File: config.mk
export PLATFORM = ihp-sg13g2
export DESIGN_NAME = fetch_sequencer
export DESIGN_NICKNAME = d
export VERILOG_FILES = /design/src/rtl/fetch_pkg.sv /design/src/rtl/fetch_sequencer.sv
export SDC_FILE = /design/constraint.sdc
export NUM_CORES = 1
export LEC_CHECK = 0
export BUFFER_PORTS_ARGS = -buffer_cell sg13g2_buf_2
export CAP_MARGIN = 0
export CORE_MARGIN = 30
export CORE_UTILIZATION = 30
export CTS_CLUSTER_DIAMETER = 50
export DETAILED_ROUTE_END_ITERATION = 10
export GPL_TIMING_DRIVEN = 0
export PLACE_DENSITY_LB_ADDON = 0.3
export SLEW_MARGIN = 10
export SYNTH_ARGS = -nofsm -noshare
export SYNTH_HDL_FRONTEND = slang
export SYNTH_SLANG_ARGS = --single-unit
File: constraint.sdc
create_clock -name i_clk -period 3.9 [get_ports i_clk]
set_input_delay 0 -clock i_clk [delete_from_list [all_inputs] [get_ports i_clk]]
set_output_delay 0 -clock i_clk [all_outputs]
set_load 0.01 [all_outputs]
File: src/rtl/fetch_pkg.sv
// Shared fetch-sequencer types and constants.
// Address bit numbering follows the core: bit 0 is the MSB, so "bits [0:31]" is [63:32] here.
package fetch_pkg;

    localparam int unsigned ADDR_W  = 64;
    localparam int unsigned INSTR_W = 32;

    localparam logic [ADDR_W-1:0] RESET_FETCH_ADDR = 64'h0;

    typedef enum logic [2:0] {
        BOOT,
        REQ,
        WAIT,
        DROP,
        HOLD,
        ERR
    } fetch_state_e;

    // 32b mode clears the upper word at the moment an address is latched.
    function automatic logic [ADDR_W-1:0] mask_addr(input logic [ADDR_W-1:0] addr,
                                                    input logic              mode32);
        mask_addr = mode32 ? {{(ADDR_W-32){1'b0}}, addr[31:0]} : addr;
    endfunction

endpackage

File: src/rtl/fetch_sequencer.sv
// Instruction fetch sequencer: one outstanding memory request, holds the fetched instruction
// for decode, redirects on flush and parks in an absorbing error state on any fault.
module fetch_sequencer
    import fetch_pkg::*;
(
    input  logic               i_clk,
    input  logic               i_rst,
    input  logic               i_32b_mode,
    input  logic [ADDR_W-1:0]  i_next_instr_addr,
    output logic               o_stall,
    input  logic               i_flush,
    input  logic [ADDR_W-1:0]  i_flush_addr,
    output logic               o_mem_req_valid,
    input  logic               i_mem_req_ready,
    output logic [ADDR_W-1:0]  o_mem_req_addr,
    input  logic               i_mem_rsp_valid,
    input  logic [INSTR_W-1:0] i_mem_rsp_data,
    input  logic               i_mem_rsp_err,
    output logic               o_instr_valid,
    output logic [INSTR_W-1:0] o_instr,
    output logic [ADDR_W-1:0]  o_instr_addr,
    input  logic               i_instr_ready,
    output logic               o_fetch_err
);

    fetch_state_e       state_q;
    logic               req_valid_q;
    logic [ADDR_W-1:0]  req_addr_q;
    logic               instr_valid_q;
    logic [INSTR_W-1:0] instr_q;
    logic [ADDR_W-1:0]  instr_addr_q;
    logic               fetch_err_q;
    logic               pend_q;
    logic [ADDR_W-1:0]  pend_addr_q;

    logic               launch;
    logic               proto_err;
    logic               rsp_fault;
    logic               to_err;
    logic [ADDR_W-1:0]  tgt_raw;
    logic [ADDR_W-1:0]  tgt;

    // launch: this edge starts a new request at tgt (unless tgt is misaligned).
    always_comb begin
        launch    = 1'b0;
        proto_err = 1'b0;
        rsp_fault = 1'b0;
        tgt_raw   = RESET_FETCH_ADDR;
        unique case (state_q)
            BOOT: begin
                proto_err = i_mem_rsp_valid;
                launch    = 1'b1;
                if (i_flush) tgt_raw = i_flush_addr;
            end
            REQ: proto_err = i_mem_rsp_valid;
            WAIT: begin
                if (i_mem_rsp_valid) begin
                    if (i_flush) begin
                        launch  = 1'b1;
                        tgt_raw = i_flush_addr;
                    end else begin
                        rsp_fault = i_mem_rsp_err;
                    end
                end
            end
            DROP: begin
                if (i_mem_rsp_valid) begin
                    launch  = 1'b1;
                    tgt_raw = i_flush ? i_flush_addr : pend_addr_q;
                end
            end
            HOLD: begin
                proto_err = i_mem_rsp_valid;
                if (i_flush) begin
                    launch  = 1'b1;
                    tgt_raw = i_flush_addr;
                end else if (i_instr_ready) begin
                    launch  = 1'b1;
                    tgt_raw = i_next_instr_addr;
                end
            end
            default: ;
        endcase
        tgt    = mask_addr(tgt_raw, i_32b_mode);
        to_err = proto_err | rsp_fault | (launch & (tgt[1:0] != 2'b00));
    end

    always_ff @(posedge i_clk or posedge i_rst) begin
        if (i_rst) begin
            state_q       <= BOOT;
            req_valid_q   <= 1'b0;
            req_addr_q    <= RESET_FETCH_ADDR;
            instr_valid_q <= 1'b0;
            instr_q       <= '0;
            instr_addr_q  <= '0;
            fetch_err_q   <= 1'b0;
            pend_q        <= 1'b0;
            pend_addr_q   <= '0;
        end else if (to_err) begin
            state_q       <= ERR;
            fetch_err_q   <= 1'b1;
            req_valid_q   <= 1'b0;
            instr_valid_q <= 1'b0;
            pend_q        <= 1'b0;
        end else if (launch) begin
            state_q       <= REQ;
            req_valid_q   <= 1'b1;
            req_addr_q    <= tgt;
            instr_valid_q <= 1'b0;
            pend_q        <= 1'b0;
        end else begin
            case (state_q)
                REQ: begin
                    // A presented request is never withdrawn; a flush only arms the drop.
                    if (i_flush) begin
                        pend_q      <= 1'b1;
                        pend_addr_q <= mask_addr(i_flush_addr, i_32b_mode);
                    end
                    if (i_mem_req_ready) begin
                        req_valid_q <= 1'b0;
                        state_q     <= (pend_q || i_flush) ? DROP : WAIT;
                    end
                end
                WAIT: begin
                    if (i_mem_rsp_valid) begin
                        instr_q       <= i_mem_rsp_data;
                        instr_addr_q  <= req_addr_q;
                        instr_valid_q <= 1'b1;
                        state_q       <= HOLD;
                    end else if (i_flush) begin
                        pend_q      <= 1'b1;
                        pend_addr_q <= mask_addr(i_flush_addr, i_32b_mode);
                        state_q     <= DROP;
                    end
                end
                DROP: begin
                    if (i_flush) pend_addr_q <= mask_addr(i_flush_addr, i_32b_mode);
                end
                default: ;
            endcase
        end
    end

    assign o_mem_req_valid = req_valid_q;
    assign o_mem_req_addr  = req_addr_q;
    assign o_instr_valid   = instr_valid_q;
    assign o_instr         = instr_q;
    assign o_instr_addr    = instr_addr_q;
    assign o_fetch_err     = fetch_err_q;
    assign o_stall         = !(instr_valid_q && i_instr_ready);

endmodule

Yosys cells after proc, flatten, opt, wreduce, memory -nomap -nowiden
Cells that the tools add are included.
Widths: inputs -> output; s select.
- flip-flop bits (word level): 231
- word-level logic and storage cells: 84
- output and inout port bits: 164
- muxes and demuxes: 42
- reduce and logical (&&, ||, !) cells: 20
- equality and inequality tests: 8
- bitwise operators: 5
- operators with widths (cell ; count):
    $mux 64 ; 10
    $pmux 64 s4 ; 1
    $pmux 64 s2 ; 1
    $mux 1 ; 22
    $mux 3 ; 5
    $reduce_bool 3->1 ; 4
    $ne 4x4->1 const B ; 2
    $reduce_and 2->1 ; 4
    $reduce_and 4->1 ; 2
    $eq 3x2->1 const B ; 2
    $pmux 3 s2 ; 1
    $ne 5x5->1 const B ; 1
    $pmux 1 s4 ; 1
    $reduce_bool 2->1 ; 2
    $reduce_bool 4->1 ; 1
    $eq 3x1->1 const B ; 1
    $eq 3x3->1 const B ; 1
    $logic_not 3->1 ; 1
    $reduce_and 3->1 ; 1
    $reduce_or 3->1 ; 1
    $ne 2x2->1 const B ; 1
    $not 1->1 ; 2
    $or 1x1->1 ; 2
    $pmux 1 s2 ; 1
    5 further kinds ; 5

Depth between registers and ports, before layout
Gate-level depths: netlist (run 1).
- depth in word-level cells: 9
- gate-level depth with buffers: 9
- depth with buffers taken out: 5

Worst setup path after synthesis (run 1)
Ideal clock, no wire load.
- kind: register to register
- start point: register state_q[0]
- end point: register req_addr_q[10] (netlist: o_mem_req_addr[10])
- setup slack: 2.619 ns
- buffers on the path: 4
- required time: 3.782 ns
- clock period less this slack: 1.281 ns
- stages on the path, launching flop included: 10
- data arrival time: 1.163 ns
- library setup time: 0.118 ns
- cell sequence: dfrbpq_1 buf_8 or2_2 nor2_2 buf_8 a221oi_1 nand4_1 buf_8 buf_16 mux2_1
- word-level cells in the longest chain between the ends: 8
- ends and longest elaborated chain (element ; RTL line ; source):
    start, declared ; fetch_sequencer.sv:26 ; fetch_state_e state_q;
    start signal, assigned ; fetch_sequencer.sv:121 ; state_q <= (pend_q || i_flush) ? DROP : WAIT;
    $eq 3x3->1 (tied with other cells) ; fetch_sequencer.sv:49 ; unique case (state_q)
    $pmux 64 s4 ; fetch_sequencer.sv:49 ;
    $mux 64 ; fetch_pkg.sv:22 ; mask_addr = mode32 ? {{(ADDR_W-32){1'b0}}, addr[31:0]} : addr;
    $reduce_bool 2->1 ; fetch_sequencer.sv:85 ; to_err = proto_err | rsp_fault | (launch & (tgt[1:0] != 2'b00));
    $and 1x1->1 ; fetch_sequencer.sv:85 ;
    $or 1x1->1 ; fetch_sequencer.sv:85 ;
    $not 1->1 (no line) ; - ;
    $reduce_and 2->1 (no line) ; - ;
    end signal, assigned ; fetch_sequencer.sv:108 ; req_addr_q <= tgt;
    end, declared ; fetch_sequencer.sv:28 ; logic [ADDR_W-1:0] req_addr_q;
Parallel ways exist; a longest one is shown, timed or not.
A chain may end at the register's enable or synchronous reset.

Worst setup path after layout (run 1)
- start point: register state_q[0]
- end point: register req_addr_q[31] (netlist: o_mem_req_addr[31])
Same word-level chain as after synthesis.

==> results_dict.tcl, run 1 <==
set metrics [dict create \
    status "finished, final reports clean" \
    n_antenna_cell 0 \
    pwr-share-seq 0.470 \
    nWellTaps 0 \
    dieArea_sq_um 97400 \
    worstMarginPinSlew_ns 0.658 \
    synth_comb_area_leader "multiplexers" \
    maxUsedRoutingLayer "Metal5" \
    r2r_start "state_q[0]" \
    hold_slack_ns 0.0295 \
    final_hold_viol_count 0 \
    ir_worst_vdd_mv 7.04 \
    rr_worst_depth 13 \
    path_buf_inv 8 \
    crit_chain "buf_8, buf_1, or2_2, nor2_2, buf_8, buf_1, a221oi_1, nand4_1, buf_8, buf_1, buf_16, buf_1, mux2_1" \
    cp-end-kind "register" \
    io_buffers 328 \
    finalWirelength_microns 59800 \
    cts_max_level 3 \
    finalNonFillerCells 1450 \
    setup_viol 0 \
    switching_share 0.210 \
    final_common_cell "buf_2" \
    slew_violations 0 \
    critPathKind "register to register" \
    gp_congestion 0.591 \
    r2r-end "o_mem_req_addr[31]" \
    first_pass_iters 4 \
    hp-class "primary input to register" \
    synth_cells 800 \
    postRouteAntennaNets 0 \
    maxSlewHeadroom 0.737 \
    synth_nets 968 \
    worst_slack_ns 1.19 \
    vias 8655 \
    synth_mux_area_frac 0.211 \
    dp_worst_setup_slack_ns 1.07 \
    root_buffer "buf_8" \
    clock_skew_ns 0.0114 \
    yosys.area_share.simple 0.0751 \
    hpwl_microns 46700 \
    cts.clk_slew.worst_paths_ns 0.02 \
    drt-metal2-wl_microns 30700 \
    max_cap_violations 0 \
    power_frac_comb 0.194 \
    cts_resized 0 \
    tns_ns 0 \
    io-pin-count 332 \
    yosys_warnings 1 \
    clock_latency_ns 0.33 \
    synth_xor_area_frac 0 \
    slowest_delay_ns 0.51 \
    drive_gt1_frac 0.313 \
    grt_pass1_wl_microns 84500 \
    syn_to_final_growth_pct 46.7 \
    drc 0 \
    final_cell_mix "buf_2, dfrbpq_1, mux2_1, buf_1, dlygate4sd3_1" \
    nNetsFinal 1582 \
    antenna_found_initial 0 \
    grtUsageTotal 0.0793 \
    dieHeight_microns 312 \
    cts_buffers 55 \
    metal4_length_microns 1330 \
    period_needed_ns 2.71 \
    post_synth_num_cell_types 26 \
    avgSynthCellArea_sq_um 23.8 \
    p_per_area_nw_per_um2 361 \
    p_int_mw 7.98 \
    seq_area_frac_synth 0.593 \
    synth_area_sq_um 19100 \
    synth_flop_cell "dfrbpq_1" \
    n_fill_cell 3550 \
    cts_tree "done" \
    drt_iter0_drc 426 \
    cp_top_family "buffers and inverters" \
    min_from "i_next_instr_addr[7]" \
    switchingPower_mw 2.13 \
    drv_fanout 0 \
    p_leak_nw 2440 \
    cts_buffer_depth 3 \
    clock_sinks 231 \
    ys_ff_latch 231 \
    cp_max_fo 8 \
    required_ns 4.10 \
    wl_per_cell_microns 41.3 \
    grt_setup_unrepaired "no" \
    clkPwrFrac 0.336 \
    cp_slowest_cell "buf_1" \
    die_w_microns 312 \
    viasPerCell 5.97 \
    max_freq_mhz 369 \
    path_common_cell "buf_1" \
    fin_crit_sh 0.695 \
    synth-compound-area-share 0.0655 \
    hold_path_end "o_mem_req_addr[7]" \
    cp-start-kind "register" \
    arrival_ns 2.91 \
    ff2ff_setup_slack_ns 1.19 \
    core_sq_um 62700 \
    hold_path_depth 4 \
    row_count 66 \
    initial_core_util 0.304 \
    place_inst 1229 \
    grt_max_degree 9 \
    grt_pass1_vias 9661 \
    dr_wl_metal3_microns 27800 \
    critical_path_depth 13 \
    overflow 0 \
]
[Yosys cell counts (4+ instances only)]
cell	count	area, sq um
a22oi_1	33	358
o21ai_1	39	354
buf_4	10	145
buf_8	14	330
dfrbpq_1	231	11300
nand2b_1	5	45.4
a221oi_1	33	479
inv_1	4	21.8
nor2b_1	67	608
nand2_1	39	283
buf_1	27	196
buf_16	6	272
nor3_1	34	308
a21oi_1	5	45.4
nor2_1	9	65.3
buf_2	9	81.6
mux2_1	222	4030
[timing repair]
action	in CTS	in global routing
setup endpoints to repair	0	0
hold buffers	128	0
setup buffers	0	0
endpoints found under the hold margin	161	0
[sequential cells by signal (all words and copies together), names as in the netlist]
signal / flops
pend_addr_q: 64
o_fetch_err: 1
state_q: 3
o_mem_req_addr: 64
pend_q: 1
o_mem_req_valid: 1
o_instr_valid: 1
o_instr: 32
o_instr_addr: 64
[metrics by stage]
stage	power, mW	cell area [sq um]	utilization
6_report	10.1	28000	0.446
5_1_grt	10.5	28000	0.446
4_1_cts	10.2	28000	0.446
3_5_place_dp	6.68	22800	0.363
3_3_place_gp	6.61	22100	0.351
2_1_floorplan	5.77	19100	-
[logic make-up (layout without fill, tap and decap cells)]
kind of cell / count (synthesis) / count (layout)
muxes: 222 / 222
and+or+nand+nor: 166 / 166
AOI/OAI and AO/OA: 111 / 111
buffers and inverters: 70 / 720
DFF: 231 / 231
[layout make-up]
cell class              instances  area (sq um)  area share
clock inverters                20           147     0.00525
repair buffers                557          5800       0.207
clock buffers                  73          2960       0.106
plain buffers                  66          1030      0.0366
flip-flops and latches        231         11300       0.404
multi-input cells             499          6710       0.240
inverters                       4          23.6    0.000843
[power by group through the flow]
stage	Combinational [mW]	Sequential [mW]	Clock, mW
after global routing	2.14	4.83	3.52
after floorplan	0.969	4.80	0
after global placement	1.81	4.80	0
after CTS	2.00	4.76	3.42
after detailed placement	1.90	4.78	0
final	1.96	4.75	3.40
[how the worst max path moves through the flow]
stage	startpoint	endpoint	slack, ns
floorplan	i_rst	o_fetch_err	1.71
global placement	i_rst	o_instr_addr[38]	0.63
detailed placement	state_q[0]	o_mem_req_addr[31]	1.07
CTS	state_q[0]	o_mem_req_addr[31]	1.04
global route	state_q[0]	o_mem_req_addr[31]	0.84
finish	state_q[0]	o_mem_req_addr[31]	1.19
[worst min-delay path, delay by kind of cell]
kind	cells	cell delay, ns
mux	1	0.12
compound gates	2	0.14
buf+inv	1	0.06
[per-layer routing]
layer,track usage,vias to the layer above
Metal2,0.185,4177
Metal1,-,4353
Metal4,0.00453,2
Metal3,0.133,123
Metal5,0,-
Power figures use the tool's default switching activity.
==> run 2, diff against run 1 <==
Clock period 3.9 ns to 2.65 ns, I/O delays scaled along.
==> run 2 against run 1 <==
  * Combinational power increased by 47%
  * Via count decreased by 0.18%
  * Maximum frequency increased by 17%
  * Worst setup slack got worse by 0.86 ns
  * Power increased by 47%
  * Largest cell class unchanged
  * Sequential cell count unchanged
  * Clock power increased by 47%
  * Routed wire length about the same
  * Non-clock buffer count unchanged
  * Final cell count unchanged
  * First-iteration DRC count increased by 4.5%
  * Highest routed layer unchanged
  * Count of clock-buffer cells in the layout unchanged
==> results_dict.tcl, run 2 (synthesis results as in run 1) <==
set metrics [dict create \
    status "finished, final reports clean" \
    n_fill_cell 3549 \
    clock_skew_ns 0.0117 \
    postRouteAntennaNets 0 \
    die_w_microns 312 \
    cts_tree "done" \
    final_area_sq_um 28000 \
    finalWirelength_microns 59900 \
    grt_pass1_vias 9661 \
    switching_share 0.210 \
    io_buffers 328 \
    dpl_cell_area_sq_um 22800 \
    dr_wl_metal3_microns 27900 \
    power_mw 14.9 \
    drive_gt1_frac 0.314 \
    cp_max_fo 8 \
    first_pass_iters 6 \
    switchingPower_mw 3.13 \
    period_needed_ns 2.32 \
    initial_core_util 0.304 \
    grt_pass1_wl_microns 84500 \
    r2r_start "state_q[0]" \
    dieHeight_microns 312 \
    pwr-share-seq 0.471 \
    power_frac_comb 0.193 \
    max_cap_violations 0 \
    clock_latency_ns 0.33 \
    drv_fanout 0 \
    maxUsedRoutingLayer "Metal5" \
    io-pin-count 332 \
    grt_setup_unrepaired "no" \
    setup_viol 0 \
    cp-end-kind "register" \
    row_count 66 \
    dieArea_sq_um 97400 \
    hold_path_end "o_mem_req_addr[7]" \
    worst_slack_ns 0.333 \
    drt_iter0_drc 445 \
    nNetsFinal 1582 \
    p_leak_nw 2440 \
    tns_ns 0 \
    maxSlewHeadroom 0.811 \
    critPathLaunch "state_q[0]" \
    cts_buffers 55 \
    hp-class "primary input to register" \
    overflow 0 \
    drc 0 \
    cp-start-kind "register" \
    critPathKind "register to register" \
    final_hold_viol_count 0 \
    arrival_ns 2.52 \
    final_cell_mix "buf_2, dfrbpq_1, mux2_1, dlygate4sd3_1, buf_1" \
    metal4_length_microns 1370 \
    hold_path_depth 4 \
    hpwl_microns 46700 \
    slew_violations 0 \
    clkPwrFrac 0.336 \
    fin_crit_sh 0.874 \
    cts_buffer_depth 3 \
    p_per_area_nw_per_um2 531 \
    final_common_cell "buf_2" \
    dp_worst_setup_slack_ns -0.178 \
    grt_max_degree 9 \
    gp_congestion 0.591 \
    r2r-end "o_mem_req_addr[31]" \
    core_sq_um 62700 \
    clock_sinks 231 \
    worstMarginPinSlew_ns 0.474 \
    root_buffer "buf_8" \
    cts_max_level 3 \
    n_antenna_cell 0 \
    ff2ff_setup_slack_ns 0.33 \
    rr_worst_depth 13 \
    vias 8639 \
    ir_worst_vdd_mv 10.4 \
    wl_per_cell_microns 41.3 \
    antenna_found_initial 0 \
    viasPerCell 5.96 \
    max_freq_mhz 432 \
    syn_to_final_growth_pct 46.8 \
    drt-metal2-wl_microns 30600 \
    utilization 0.446 \
    p_int_mw 11.7 \
    min_from "i_next_instr_addr[7]" \
    cts.clk_slew.worst_paths_ns 0.03 \
    grtUsageTotal 0.0793 \
    required_ns 2.85 \
    nWellTaps 0 \
]
[run 2: cell types whose count changed in the layout (fill, tap and decap cells not counted)]
cell   delta
buf_1     -1
buf_4     +1
[run 2: layer usage]
metal / GRT usage / vias up
Metal1: - / 4352
Metal2: 0.185 / 4160
Metal3: 0.133 / 125
Metal4: 0.00453 / 2
Metal5: 0 / -
[run 2: timing repair]
item                       4_1_cts  5_1_grt
hold endpoints to repair       161        0
hold buffers                   128        0
setup buffers                    0        0
setup endpoints to repair       48       42
resized for setup                1        1
gates cloned                     0        0
[run 2: final cells by class]
type / instances / area, sq um / area share
clock inverters: 20 / 147 / 0.00525
plain buffers: 66 / 1030 / 0.0366
multi-input cells: 499 / 6710 / 0.240
clock buffers: 73 / 2960 / 0.106
inverters: 4 / 23.6 / 0.000843
flip-flops and latches: 231 / 11300 / 0.404
repair buffers: 557 / 5810 / 0.207
[run 2: per-stage QoR]
stage | std cells | hold WS, ns
global placement | 1128 | 0.193
floorplan | 800 | 0.0414
global route | 1450 | 0.00591
detailed placement | 1229 | 0.195
CTS | 1450 | 0.0000122
finish | 1450 | 0.0293
[run 2: how the worst max path moves through the flow]
| stage | slack (ns) | end | depth (start not counted) |
|---|---|---|---|
| floorplan | 0.46 | o_fetch_err | 1 |
| global placement | -0.62 | o_instr_addr[38] | 2 |
| detailed placement | -0.18 | o_mem_req_addr[31] | 13 |
| CTS | 0.09 | o_mem_req_addr[31] | 13 |
| global route | 0.05 | o_mem_req_addr[31] | 13 |
| finish | 0.33 | o_mem_req_addr[31] | 13 |
[run 2: power by group through the flow]
stage	Combinational, mW	Clock, mW	Sequential (mW)
3_3_place_gp	2.67	0	7.06
5_1_grt	3.13	5.19	7.11
2_1_floorplan	1.43	0	7.07
4_1_cts	2.94	5.04	7.01
3_5_place_dp	2.80	0	7.03
6_report	2.88	5.00	7.00
[run 2: critical path: stages, from the launching register on]
cell and delay, ns:
dfrbpq_1 0.18, buf_8 0.07, buf_1 0.13, or2_2 0.18, nor2_2 0.08, buf_8 0.08, buf_1 0.25, a221oi_1 0.17
nand4_1 0.11, buf_8 0.10, buf_4 0.20, buf_16 0.12, buf_1 0.28, mux2_1 0.23
